File: src/rtl/aes_encrypt_controller.sv
// ============================================================================
// Module  : aes_encrypt_controller
// Purpose : Sequences AES-128 encryption rounds over an external datapath and
//           fetches round keys 0..NUM_ROUNDS from the key schedule.
// Options : AES_ENC_ABORT_EN adds the abort input and aborted output.
// Revision: 1.0 - initial release
// ============================================================================
`default_nettype none

module aes_encrypt_controller #(
    parameter int NUM_ROUNDS = 10
) (
    input  logic         clk,
    input  logic         n_rst,
    input  logic         start,
    input  logic [127:0] data_in,
    input  logic         key_ack,
    input  logic [127:0] dp_result,
`ifdef AES_ENC_ABORT_EN
    input  logic         abort,
    output logic         aborted,
`endif
    output logic         key_req,
    output logic [3:0]   key_round,
    output logic [127:0] state_out,
    output logic         sub_bytes_enable,
    output logic         shift_rows_enable,
    output logic         mix_cols_enable,
    output logic         add_round_key_enable,
    output logic         busy,
    output logic         done,
    output logic [127:0] cipher_out
);

    localparam logic [3:0] LAST_ROUND = 4'(NUM_ROUNDS);

    typedef enum logic [2:0] {
        S_IDLE     = 3'd0,
        S_LOAD     = 3'd1,
        S_KEY_WAIT = 3'd2,
        S_ROUND    = 3'd3,
        S_DONE     = 3'd4
    } state_t;

    state_t       fsm_state;
    state_t       fsm_next;
    logic [3:0]   round;
    logic [3:0]   round_next;
    logic [127:0] state_reg;
    logic [127:0] state_reg_next;
    logic [127:0] cipher_reg;
    logic [127:0] cipher_next;
    logic         abort_hit;

`ifdef AES_ENC_ABORT_EN
    logic aborted_reg;

    assign abort_hit = abort && (fsm_state != S_IDLE);
    assign aborted   = aborted_reg;
`else
    assign abort_hit = 1'b0;
`endif

    always_ff @(posedge clk or negedge n_rst) begin
        if (!n_rst) begin
            fsm_state  <= S_IDLE;
            round      <= 4'd0;
            state_reg  <= 128'd0;
            cipher_reg <= 128'd0;
        end else begin
            fsm_state  <= fsm_next;
            round      <= round_next;
            state_reg  <= state_reg_next;
            cipher_reg <= cipher_next;
        end
    end

`ifdef AES_ENC_ABORT_EN
    always_ff @(posedge clk or negedge n_rst) begin
        if (!n_rst) begin
            aborted_reg <= 1'b0;
        end else begin
            aborted_reg <= abort_hit;
        end
    end
`endif

    always_comb begin
        fsm_next       = fsm_state;
        round_next     = round;
        state_reg_next = state_reg;
        cipher_next    = cipher_reg;
        case (fsm_state)
            S_IDLE: begin
                if (start) begin
                    fsm_next = S_LOAD;
                end
            end
            S_LOAD: begin
                state_reg_next = data_in;
                round_next     = 4'd0;
                fsm_next       = S_KEY_WAIT;
            end
            S_KEY_WAIT: begin
                if (key_ack) begin
                    fsm_next = S_ROUND;
                end
            end
            S_ROUND: begin
                state_reg_next = dp_result;
                if (round >= LAST_ROUND) begin
                    fsm_next = S_DONE;
                end else begin
                    round_next = round + 4'd1;
                    fsm_next   = S_KEY_WAIT;
                end
            end
            S_DONE: begin
                cipher_next = state_reg;
                fsm_next    = S_IDLE;
            end
            default: begin
                fsm_next = S_IDLE;
            end
        endcase
        // Abort overrides every transition and leaves the previous ciphertext intact.
        if (abort_hit) begin
            fsm_next       = S_IDLE;
            round_next     = 4'd0;
            state_reg_next = 128'd0;
            cipher_next    = cipher_reg;
        end
    end

    always_comb begin
        sub_bytes_enable     = 1'b0;
        shift_rows_enable    = 1'b0;
        mix_cols_enable      = 1'b0;
        add_round_key_enable = 1'b0;
        if (fsm_state == S_ROUND) begin
            add_round_key_enable = 1'b1;
            if (round != 4'd0) begin
                sub_bytes_enable  = 1'b1;
                shift_rows_enable = 1'b1;
                mix_cols_enable   = (round != LAST_ROUND);
            end
        end
    end

    // The ciphertext is presented straight from state_reg during DONE so it is valid with done.
    assign key_req    = (fsm_state == S_KEY_WAIT);
    assign key_round  = round;
    assign state_out  = state_reg;
    assign busy       = (fsm_state != S_IDLE);
    assign done       = (fsm_state == S_DONE) && !abort_hit;
    assign cipher_out = done ? state_reg : cipher_reg;

endmodule

`default_nettype wire

File: config.mk
export PLATFORM = ihp-sg13g2
export DESIGN_NAME = aes_encrypt_controller
export DESIGN_NICKNAME = d
export VERILOG_FILES = /design/src/rtl/aes_encrypt_controller.sv
export SDC_FILE = /design/constraint.sdc
export NUM_CORES = 1
export LEC_CHECK = 0
export BUFFER_PORTS_ARGS = -buffer_cell sg13g2_buf_2
export CORE_UTILIZATION = 50
export CTS_BUF_LIST = sg13g2_buf_2
export DETAILED_ROUTE_END_ITERATION = 12
export GPL_TIMING_DRIVEN = 0
export PLACE_DENSITY = 0.83
export SETUP_SLACK_MARGIN = 0.4
export SYNTH_ARGS = -nofsm -noshare
export SYNTH_HDL_FRONTEND = slang
export SYNTH_SLANG_ARGS = --single-unit
File: constraint.sdc
create_clock -name clk -period 1.25 [get_ports clk]
set_clock_uncertainty 0.05 [all_clocks]
set_input_delay 0.0625 -clock clk [delete_from_list [all_inputs] [get_ports clk]]
set_output_delay 0.0625 -clock clk [all_outputs]
set_load 0.02 [all_outputs]
### Word level (Yosys, flattened, before mapping)

Cells that the tools add are included.

| operators by class | value |
|---|---|
| eq/ne operators | 8 |
| $add $sub $neg | 1 |
| reduce and logical (&&, ||, !) cells | 6 |
| mux-type cells | 13 |
| magnitude comparators | 1 |

Operator list:

| operator | number |
|---|---|
| one-hot mux 128 bit (2 select lines) | 1 |
| two-way mux 128 bit | 1 |
| one-hot mux 3 bit (4 select lines) | 1 |
| two-way mux 3 bit | 3 |
| one-hot mux 4 bit (2 select lines) | 1 |
| equality test 3 x 2 -> 1 bit (second input constant) | 2 |
| != test 2 bit (second input constant) | 3 |
| two-way mux 1 bit | 5 |
| adder 4 x 1 -> 4 bit (second input constant) | 1 |
| greater-or-equal comparator 4 bit (second input constant) | 1 |
| two-way mux 4 bit | 1 |
| != test 4 bit (second input constant) | 1 |
| AND reduction 2 bit | 2 |
| nonzero test 4 bit | 1 |
| equality test 3 x 1 -> 1 bit (second input constant) | 1 |
| equality test 3 bit (second input constant) | 1 |
| logical NOT 3 bit | 1 |
| nonzero test 3 bit | 1 |
| nonzero test 2 bit | 1 |

| storage, ports and cells | value |
|---|---|
| bits in registers | 263 |
| output and inout bits | 267 |
| word-level logic and storage cells | 33 |

### Depth between registers and ports, before layout

Gate-level depths: netlist of the first run.

| depth | value |
|---|---|
| depth after elaboration | 3 |
| mapped depth | 7 |
| mapped depth without buffers | 3 |

### Worst setup path after synthesis of the first run

OpenSTA, ideal clock, no wires.

| timing path | value |
|---|---|
| path type | flip-flop to flip-flop |
| start point | register fsm_state[0] |
| end point | register cipher_reg[118] |
| data arrival time | 0.788 ns |
| data required time | 1.058 ns |
| cell stages (with the launch flop) | 7 |
| library setup time | 0.142 ns |
| clock period less this slack | 0.979 ns |
| slack | 0.271 ns |
| cell sequence | dfrbpq_1 -> buf_4 -> nor2_2 -> nand2_2 -> buf_4 -> buf_8 -> mux2_1 |

| on the way | value |
|---|---|
| longest elaborated chain between the ends | 2 |

RTL lines:

| what | RTL line | text |
|---|---|---|
| start, declared | 45 | `state_t fsm_state;` |
| start signal, assigned | 71 | `fsm_state <= fsm_next;` |
| equality test 3 bit | n/a |  |
| two-way mux 128 bit | n/a |  |
| net cipher_out[118] | 32 | `output logic [127:0] cipher_out` |
| end signal, assigned | 74 | `cipher_reg <= cipher_next;` |
| end, declared | 51 | `logic [127:0] cipher_reg;` |

The timed path passes the listed nets, and every way through them passes these cells.
A chain may end at the register's enable or synchronous reset.

### Final worst setup path of the first run

| timing path | value |
|---|---|
| start point | register fsm_state[1] |
| end point | output port busy |

| on the way | value |
|---|---|
| longest elaborated chain between the ends | 1 |

RTL lines:

| what | RTL line | text |
|---|---|---|
| nonzero test 3 bit | 154 | `assign busy = (fsm_state != S_IDLE);` |
| end, declared | 30 | `output logic busy,` |

No other way between the ends.

==> flow_summary.toml, run 1 <==
[drt]
wl_per_cell_um = 49.2
vias = 16234
wirelength_um = 109000
via_per_inst = 7.29
drt_pass1_iterations = 5
first_iter_violations = 2377
ant_nets = 0
metal4_wirelength_um = 20200
drcViolationCount = 0
top_layer = "Metal5"
metal3_length_um = 40400
wirelength_metal2_um = 47900

[critical_path]
worstPathRequired_ns = 1.14
r2r-start = "fsm_state[1]"
setup.worst_path.start = "fsm_state[1]"
crit_type = "flop to output port"
start_kind = "flop"
critPathArrivalTime_ns = 1.89
crit_fanout = 3
cp-end-kind = "output port"

[floorplanning]
core-area_um2 = 40900
io_pins = 527
row_count = 53
taps = 0
dieWidth_um = 240
die_area_um2 = 57500
start_util_pct = 51.3
fp.dieH_um = 240

[power]
power.density_nw_per_um2 = 1250
p_total_uw = 47300
ir_drop_v = 0.0224
p_leak_uw = 0.751

[clocking]
clockBufferDepth = 3
cts_sinks = 263
clk_latency_ns = 0.54
tritoncts = "done"
clkTransAtPathRegs_ns = 0.10
cts_buffers = 76
htreeDepth = 4
cts-root-buf = "buf_2"

[logic_synthesis]
syn-num-nets = 1284
synth_area_per_cell_um2 = 20.5
syn_inst = 1024
synth_cell_types = 26
ys_ff_latch = 263
yosys_warnings = 1
synth-seq-area-share_pct = 61.5
syn_area_um2 = 21000

[placement]
port_buffers = 526
gp_congestion = 0.615
dp.final_hpwl_um = 49900

[global_route]
grt_pass1_wl_um = 132000
antenna_found_initial = 0
grt_max_degree = 17
gr-total-overflow = 0
grt_pass1_vias = 14264
gr-usage-all-layers_pct = 21.0

[run_status]
outcome = "finished with violations"
violations = "fanout limit, setup timing"

[timing]
worst_pin_slew_ns = 0.350
finalWorstSetupSlack_ns = -0.751
rsz0062_at_grt = "yes"
period_share_pct = 160
setup_viol = 397
slew_viol_final = 0
max_freq_ghz = 0.500
holdWs_ns = 0.0958
hold_violations = 0
slew-limit-headroom_pct = 86.0
period_minus_slack_ns = 2.00
drv_fanout = 1

[cells_and_area]
mostFrequentLayoutCells = "buf_2, dfrbpq_1, dlygate4sd3_1"
drive_above_1_share_pct = 40.8
final_common_cell = "buf_2"
insertedDiodeCount = 0
area_delta_synth_final_pct = 80.7
final_nets = 2453

[run]
cap_violations = 0

[min_path]
min_path_type = "input port to async pin"
worst paths after layout:
path                             endpoint  slack (ns)  cells after the start
max                                  busy       -0.75                     14
min                          state_out[7]         0.1                      3
max reg2reg                state_out[119]       -0.47                     15
min reg2reg                 state_out[28]        0.26                      2
max in group asynchronous  cipher_reg[95]        0.25                      5
min in group clk            state_out[81]        0.10                      4
cells in the mapped netlist, drive strengths merged:
cell | count | area share, %
mux2 | 128 | 11
or3 | 1 | 0.061
or2 | 1 | 0.043
nand3b | 1 | 0.061
nand3 | 4 | 0.17
nand2b | 2 | 0.087
nand2 | 134 | 4.7
nor2 | 5 | 0.19
a22oi | 2 | 0.10
or4 | 1 | 0.069
a21oi | 131 | 5.7
buf | 80 | 4.6
inv | 6 | 0.16
nor3 | 3 | 0.13
nand4 | 2 | 0.10
o21ai | 129 | 5.6
and2 | 129 | 5.6
dfrbpq | 263 | 61
xnor2 | 1 | 0.069
nor2b | 1 | 0.043
through the flow:
step           setup TNS (ns)  worst slack (ns)  cells  util [%]  area, µm²
6_report              -157.35            -0.751   2226      92.6      37900
3_5_place_dp          -192.15            -0.861   1665      66.6      27200
3_3_place_gp          -554.15             -2.22   1550      64.5      26400
5_1_grt               -182.23            -0.863   2226      92.6      37900
4_1_cts                -75.73            -0.481   2122      88.4      36100
2_1_floorplan               0             0.289   1024         -      21600
kinds of logic (layout without fill, tap and decap cells):
group / Yosys count / count (layout) / share of synthesized area (%)
multiplexers: 128 / 128 / 11.1
XOR/XNOR: 1 / 1 / 0.0693
buffers and inverters: 86 / 1288 / 4.78
flip-flops: 263 / 263 / 61.5
AO/OA/AOI/OAI: 262 / 262 / 11.4
AND/OR/NAND/NOR: 284 / 284 / 11.2
cell type report:
class                      instances  area (µm²)
multi-input combinational        675        7380
clock inverter                    30         167
timing repair buffer            1091       14800
inverter                           6        50.8
fill                             755        3020
buffer                            80        1820
clock buffer                      81         735
sequential                       263       12900
what timing repair did:
action | CTS | global route
setup buffers | 87 | 103
hold endpoints to repair | 130 | 0
pin swaps | 5 | 6
gates resized for setup | 314 | 97
hold buffers | 259 | 0
endpoints found under the setup margin | 533 | 546
power breakdown:
part / switching (µW) / internal [µW]
Combinational: 12200 / 11700
Clock: 2820 / 1360
Sequential: 2140 / 17100
Total: 17200 / 30100
per-layer routing:
metal	GRT usage [%]	vias up
Metal5	0.0482	-
Metal4	5.08	120
Metal3	28.3	2097
Metal2	53.9	7961
Metal1	-	6056
worst max-delay path, stage by stage, from the launching register on:
cell and delay [ns]:
dfrbpq_2 0.23, buf_8 0.09, buf_16 0.07, nor2_2 0.07
buf_1 0.10, buf_1 0.08, buf_1 0.08, buf_2 0.08
buf_2 0.08, buf_2 0.07, buf_2 0.07, buf_2 0.07
buf_2 0.07, nand2b_1 0.11, buf_8 0.12
Power figures use the tool's default switching activity.
==> run 2: changes to the inputs <==
--- a/config.mk
+++ b/config.mk
@@ -9,8 +9,8 @@
 export CORE_UTILIZATION = 50
 export CTS_BUF_LIST = sg13g2_buf_2
 export DETAILED_ROUTE_END_ITERATION = 12
-export GPL_TIMING_DRIVEN = 0
 export PLACE_DENSITY = 0.83
+export RECOVER_POWER = 50
 export SETUP_SLACK_MARGIN = 0.4
 export SYNTH_ARGS = -nofsm -noshare
 export SYNTH_HDL_FRONTEND = slang
==> flow_summary.toml, run 2 (synthesis gave the netlist of run 1 again) <==
[run_status]
outcome = "finished with violations"
violations = "fanout limit, setup timing"

[critical_path]
crit_slowest_cell = "dfrbpq_2"
cp-end-kind = "output port"
critPathArrivalTime_ns = 1.58
setup.worst_path.start = "fsm_state[1]"
critPathBufInv = 5
crit_fanout = 4
cp_top_family = "buffers and inverters"
crit_chain = "buf_1, buf_2, buf_8, buf_16, nand2_2, or2_2, a21oi_2, buf_8"
start_kind = "flop"
r2r-start = "fsm_state[1]"
critPathMostFrequentCell = "buf_8"
reg2reg_depth = 15
crit_cells = 8
worstPathRequired_ns = 1.14
crit_type = "flop to output port"
worst_path_largest_cell_delay_ns = 0.22

[clocking]
clk_latency_ns = 0.50
clkTransAtPathRegs_ns = 0.08
clockBufferDepth = 3
cts_sinks = 263
cts-root-buf = "buf_2"
htreeDepth = 4
cts_buffers = 78
tritoncts = "done"

[floorplanning]
io_pins = 527
taps = 0
row_count = 53
core-area_um2 = 40900
start_util_pct = 51.3
dieWidth_um = 240
fp.dieH_um = 240
die_area_um2 = 57500

[drt]
metal4_wirelength_um = 18300
vias = 15912
drt_pass1_iterations = 5
metal3_length_um = 39400
wl_per_cell_um = 49.3
wirelength_metal2_um = 47900
via_per_inst = 7.38
drcViolationCount = 0
first_iter_violations = 2782
top_layer = "Metal5"
ant_nets = 0
wirelength_um = 106000

[cells_and_area]
insertedDiodeCount = 0
area_delta_synth_final_pct = 80.6
drive_above_1_share_pct = 45.8
final_nets = 2385
final_common_cell = "buf_2"
mostFrequentLayoutCells = "buf_2, dfrbpq_1, dlygate4sd3_1"

[power]
combinationalPowerShare_pct = 50.4
p_leak_uw = 0.761
p_int_uw = 30600
p_sw_share_pct = 35.6
clockPowerShare_pct = 8.8
p_seq_share_pct = 40.8
power.density_nw_per_um2 = 1260
ir_drop_v = 0.0309
switchingPower_uw = 16900

[global_route]
gr-total-overflow = 0
grt_max_degree = 17
antenna_found_initial = 0
grt_pass1_wl_um = 124000
gr-usage-all-layers_pct = 19.5
grt_pass1_vias = 13595

[placement]
pre_cts_ws_ns = 0.0421
dp.final_hpwl_um = 45500
gp_congestion = 0.621
port_buffers = 526

[timing]
drv_fanout = 1
slew-limit-headroom_pct = 87.6
period_minus_slack_ns = 1.69
setup_viol = 297
hold_violations = 0
rsz0062_at_grt = "yes"
max_freq_ghz = 0.591
setup_tns_ns = -64.86
finalWorstSetupSlack_ns = -0.442
period_share_pct = 135
slew_viol_final = 0
worst_pin_slew_ns = 0.312
holdWs_ns = 0.0790

[min_path]
hold_depth = 4
min_from = "data_in[86]"
min_path_type = "input port to flop"

[run]
cap_violations = 0
==> run 2: worst register-to-register path: cells and delay by family (launching register included) <==
family / cells / stage delay (ns)
AO/OA/AOI/OAI: 2 / 0.24
buffers and inverters: 13 / 0.89
flip-flops: 1 / 0.21
==> run 2: cell type report <==
cell class / count / area (µm²)
Clock buffer: 81 / 735
Clock inverter: 29 / 171
Fill cell: 757 / 3030
Inverter: 6 / 72.6
Multi-Input combinational cell: 675 / 7740
Sequential cell: 263 / 12900
Timing Repair Buffer: 1101 / 16200
==> run 2: through the flow <==
| step | utilization [%] | instances | instance area, µm² | power (µW) |
|---|---|---|---|---|
| 2_1_floorplan | - | 1024 | 21600 | 26800 |
| 6_report | 92.6 | 2155 | 37800 | 47600 |
| 3_5_place_dp | 65.2 | 1649 | 26700 | 32100 |
| 5_1_grt | 92.6 | 2155 | 37800 | 48500 |
| 3_3_place_gp | 65.2 | 1648 | 26700 | 31600 |
| 4_1_cts | 85.9 | 2064 | 35100 | 40300 |
==> run 2: path summary, 6_finish.rpt <==
check	endpoint	slack, ns
setup / recovery	sub_bytes_enable	-0.44
setup reg to reg	state_out[101]	-0.30
min in group asynchronous	cipher_reg[112]	0.21
hold / removal	state_out[86]	0.08
max in group asynchronous	state_out[15]	-0.18
hold reg to reg	state_out[28]	0.25
==> run 2: timing repair <==
item                                   CTS  global route
setup buffers                           45            91
pin swaps                               12            91
resized for setup                      325           245
endpoints found under the hold margin  149             0
hold buffers                           260             0
setup endpoints to repair              529           598
==> run 2: power by group through the flow <==
| stage | Sequential (µW) | Combinational (µW) | Clock, µW |
|---|---|---|---|
| final | 19400 | 24000 | 4190 |
| after global routing | 19500 | 24600 | 4350 |
| after CTS | 18600 | 18200 | 3460 |
| after detailed placement | 18800 | 13200 | 0 |
| after global placement | 18700 | 12900 | 0 |
| after floorplan | 19300 | 7480 | 0 |
==> run 2: metal layers <==
layer	GRT usage, %	vias to the layer above
Metal5	0.0903	-
Metal2	51.7	7889
Metal4	4.45	113
Metal1	-	5929
Metal3	25.3	1981
==> run 3: changes to the inputs <==
--- a/config.mk
+++ b/config.mk
@@ -6,12 +6,14 @@
 export NUM_CORES = 1
 export LEC_CHECK = 0
 export BUFFER_PORTS_ARGS = -buffer_cell sg13g2_buf_2
+export CAP_MARGIN = 10
 export CORE_UTILIZATION = 50
 export CTS_BUF_LIST = sg13g2_buf_2
 export DETAILED_ROUTE_END_ITERATION = 12
 export PLACE_DENSITY = 0.83
 export RECOVER_POWER = 50
 export SETUP_SLACK_MARGIN = 0.4
+export SKIP_LAST_GASP = 1
 export SYNTH_ARGS = -nofsm -noshare
 export SYNTH_HDL_FRONTEND = slang
 export SYNTH_SLANG_ARGS = --single-unit
==> flow_summary.toml, run 3 (synthesis gave the netlist of run 1 again) <==
[floorplanning]
fp.dieH_um = 240
taps = 0
io_pins = 527
die_area_um2 = 57500
row_count = 53
dieWidth_um = 240
start_util_pct = 51.3
core-area_um2 = 40900

[critical_path]
critPathArrivalTime_ns = 1.53
crit_type = "flop to output port"
reg2reg_depth = 11
worstPathRequired_ns = 1.14
crit_fanout = 8
cp-end-kind = "output port"
start_kind = "flop"

[clocking]
cts_buffers = 78
cts_sinks = 263
clkTransAtPathRegs_ns = 0.09
clockBufferDepth = 3
tritoncts = "done"
clk_latency_ns = 0.54
htreeDepth = 4
cts-root-buf = "buf_2"

[power]
p_leak_uw = 0.741
ir_drop_v = 0.0252
power.density_nw_per_um2 = 1250

[timing]
worst_pin_slew_ns = 0.314
period_minus_slack_ns = 1.64
slew_viol_final = 0
max_freq_ghz = 0.609
setup_viol = 224
slew-limit-headroom_pct = 87.5
period_share_pct = 131
drv_fanout = 1
hold_violations = 0
rsz0062_at_grt = "yes"
holdWs_ns = 0.112
finalWorstSetupSlack_ns = -0.392

[min_path]
hold_depth = 4
min_path_type = "input port to flop"

[global_route]
grt_pass1_wl_um = 122000
gr-usage-all-layers_pct = 19.3
grt_max_degree = 17
grt_pass1_vias = 13557
gr-total-overflow = 0
antenna_found_initial = 2

[cells_and_area]
mostFrequentLayoutCells = "buf_2, dfrbpq_1, dlygate4sd3_1"
multi_input_area_um2 = 7750
fin_util_pct = 95.3
final_common_cell = "buf_2"
postLayoutCellArea_um2 = 39000
area_delta_synth_final_pct = 86.0
fillCellCount = 571
final_nets = 2415
drive_above_1_share_pct = 45.9
seq_area_um2 = 12900

[run]
cap_violations = 0

[drt]
drcViolationCount = 0
wirelength_um = 110000
first_iter_violations = 2397
via_per_inst = 7.32
drt_pass1_iterations = 5
vias = 16003
ant_nets = 0
wl_per_cell_um = 50.2

[run_status]
outcome = "finished with violations"
violations = "fanout limit, setup timing"

[placement]
port_buffers = 526
gp_congestion = 0.621
dp.final_hpwl_um = 45500
place_area_um2 = 26700
==> run 3: critical path, stage by stage, from the launching register on <==
cell,delay (ns)
dfrbpq_2,0.28
nand2_2,0.15
buf_8,0.15
buf_16,0.09
buf_16,0.08
mux2_2,0.17
buf_8,0.10
==> run 3: worst paths after layout <==
| check | start | to | slack (ns) |
|---|---|---|---|
| max | fsm_state[2] | cipher_out[84] | -0.39 |
| min | data_in[14] | state_out[14] | 0.11 |
| max reg2reg | fsm_state[1] | state_out[124] | -0.14 |
| min reg2reg | state_out[28] | state_out[28] | 0.26 |
| max in group asynchronous | n_rst | state_out[15] | -0.22 |
| min in group asynchronous | n_rst | cipher_reg[112] | 0.21 |
==> run 3: per-layer routing <==
metal	GRT usage (%)	vias to the layer above	wire, µm
Metal2	50.7	7908	48500
Metal4	4.31	79	19700
Metal5	0.0963	-	619
Metal3	25.6	2031	40900
Metal1	-	5985	-
==> run 3: final cells by class <==
| type | count | area share, % |
|---|---|---|
| Sequential cell | 263 | 33.1 |
| Multi-Input combinational cell | 675 | 19.9 |
| Inverter | 6 | 0.177 |
| Clock buffer | 81 | 1.89 |
| Antenna cell | 1 | 0.0140 |
| Clock inverter | 29 | 0.438 |
| Timing Repair Buffer | 1131 | 44.5 |
==> run 3: where the power goes <==
group	switching, µW	internal [µW]
Clock	2820	1370
Combinational	12100	12900
Sequential	2360	17100
Total	17300	31400
==> run 3: metrics by stage <==
stage	TNS (ns)	setup slack [ns]	total power, µW	cells
6_report	-54.60	-0.392	48700	2186
5_1_grt	-68.69	-0.492	49600	2186
4_1_cts	-32.20	-0.288	40000	2064
3_5_place_dp	0	0.0421	32100	1649
3_3_place_gp	0	0.0939	31600	1648
2_1_floorplan	0	0.289	26800	1024
==> run 3: timing repair <==
item / CTS / global route
setup endpoints to repair: 529 / 606
hold endpoints to repair: 149 / 0
setup buffers: 45 / 121
pin swaps: 5 / 109
hold buffers: 260 / 0
resized for setup: 295 / 349
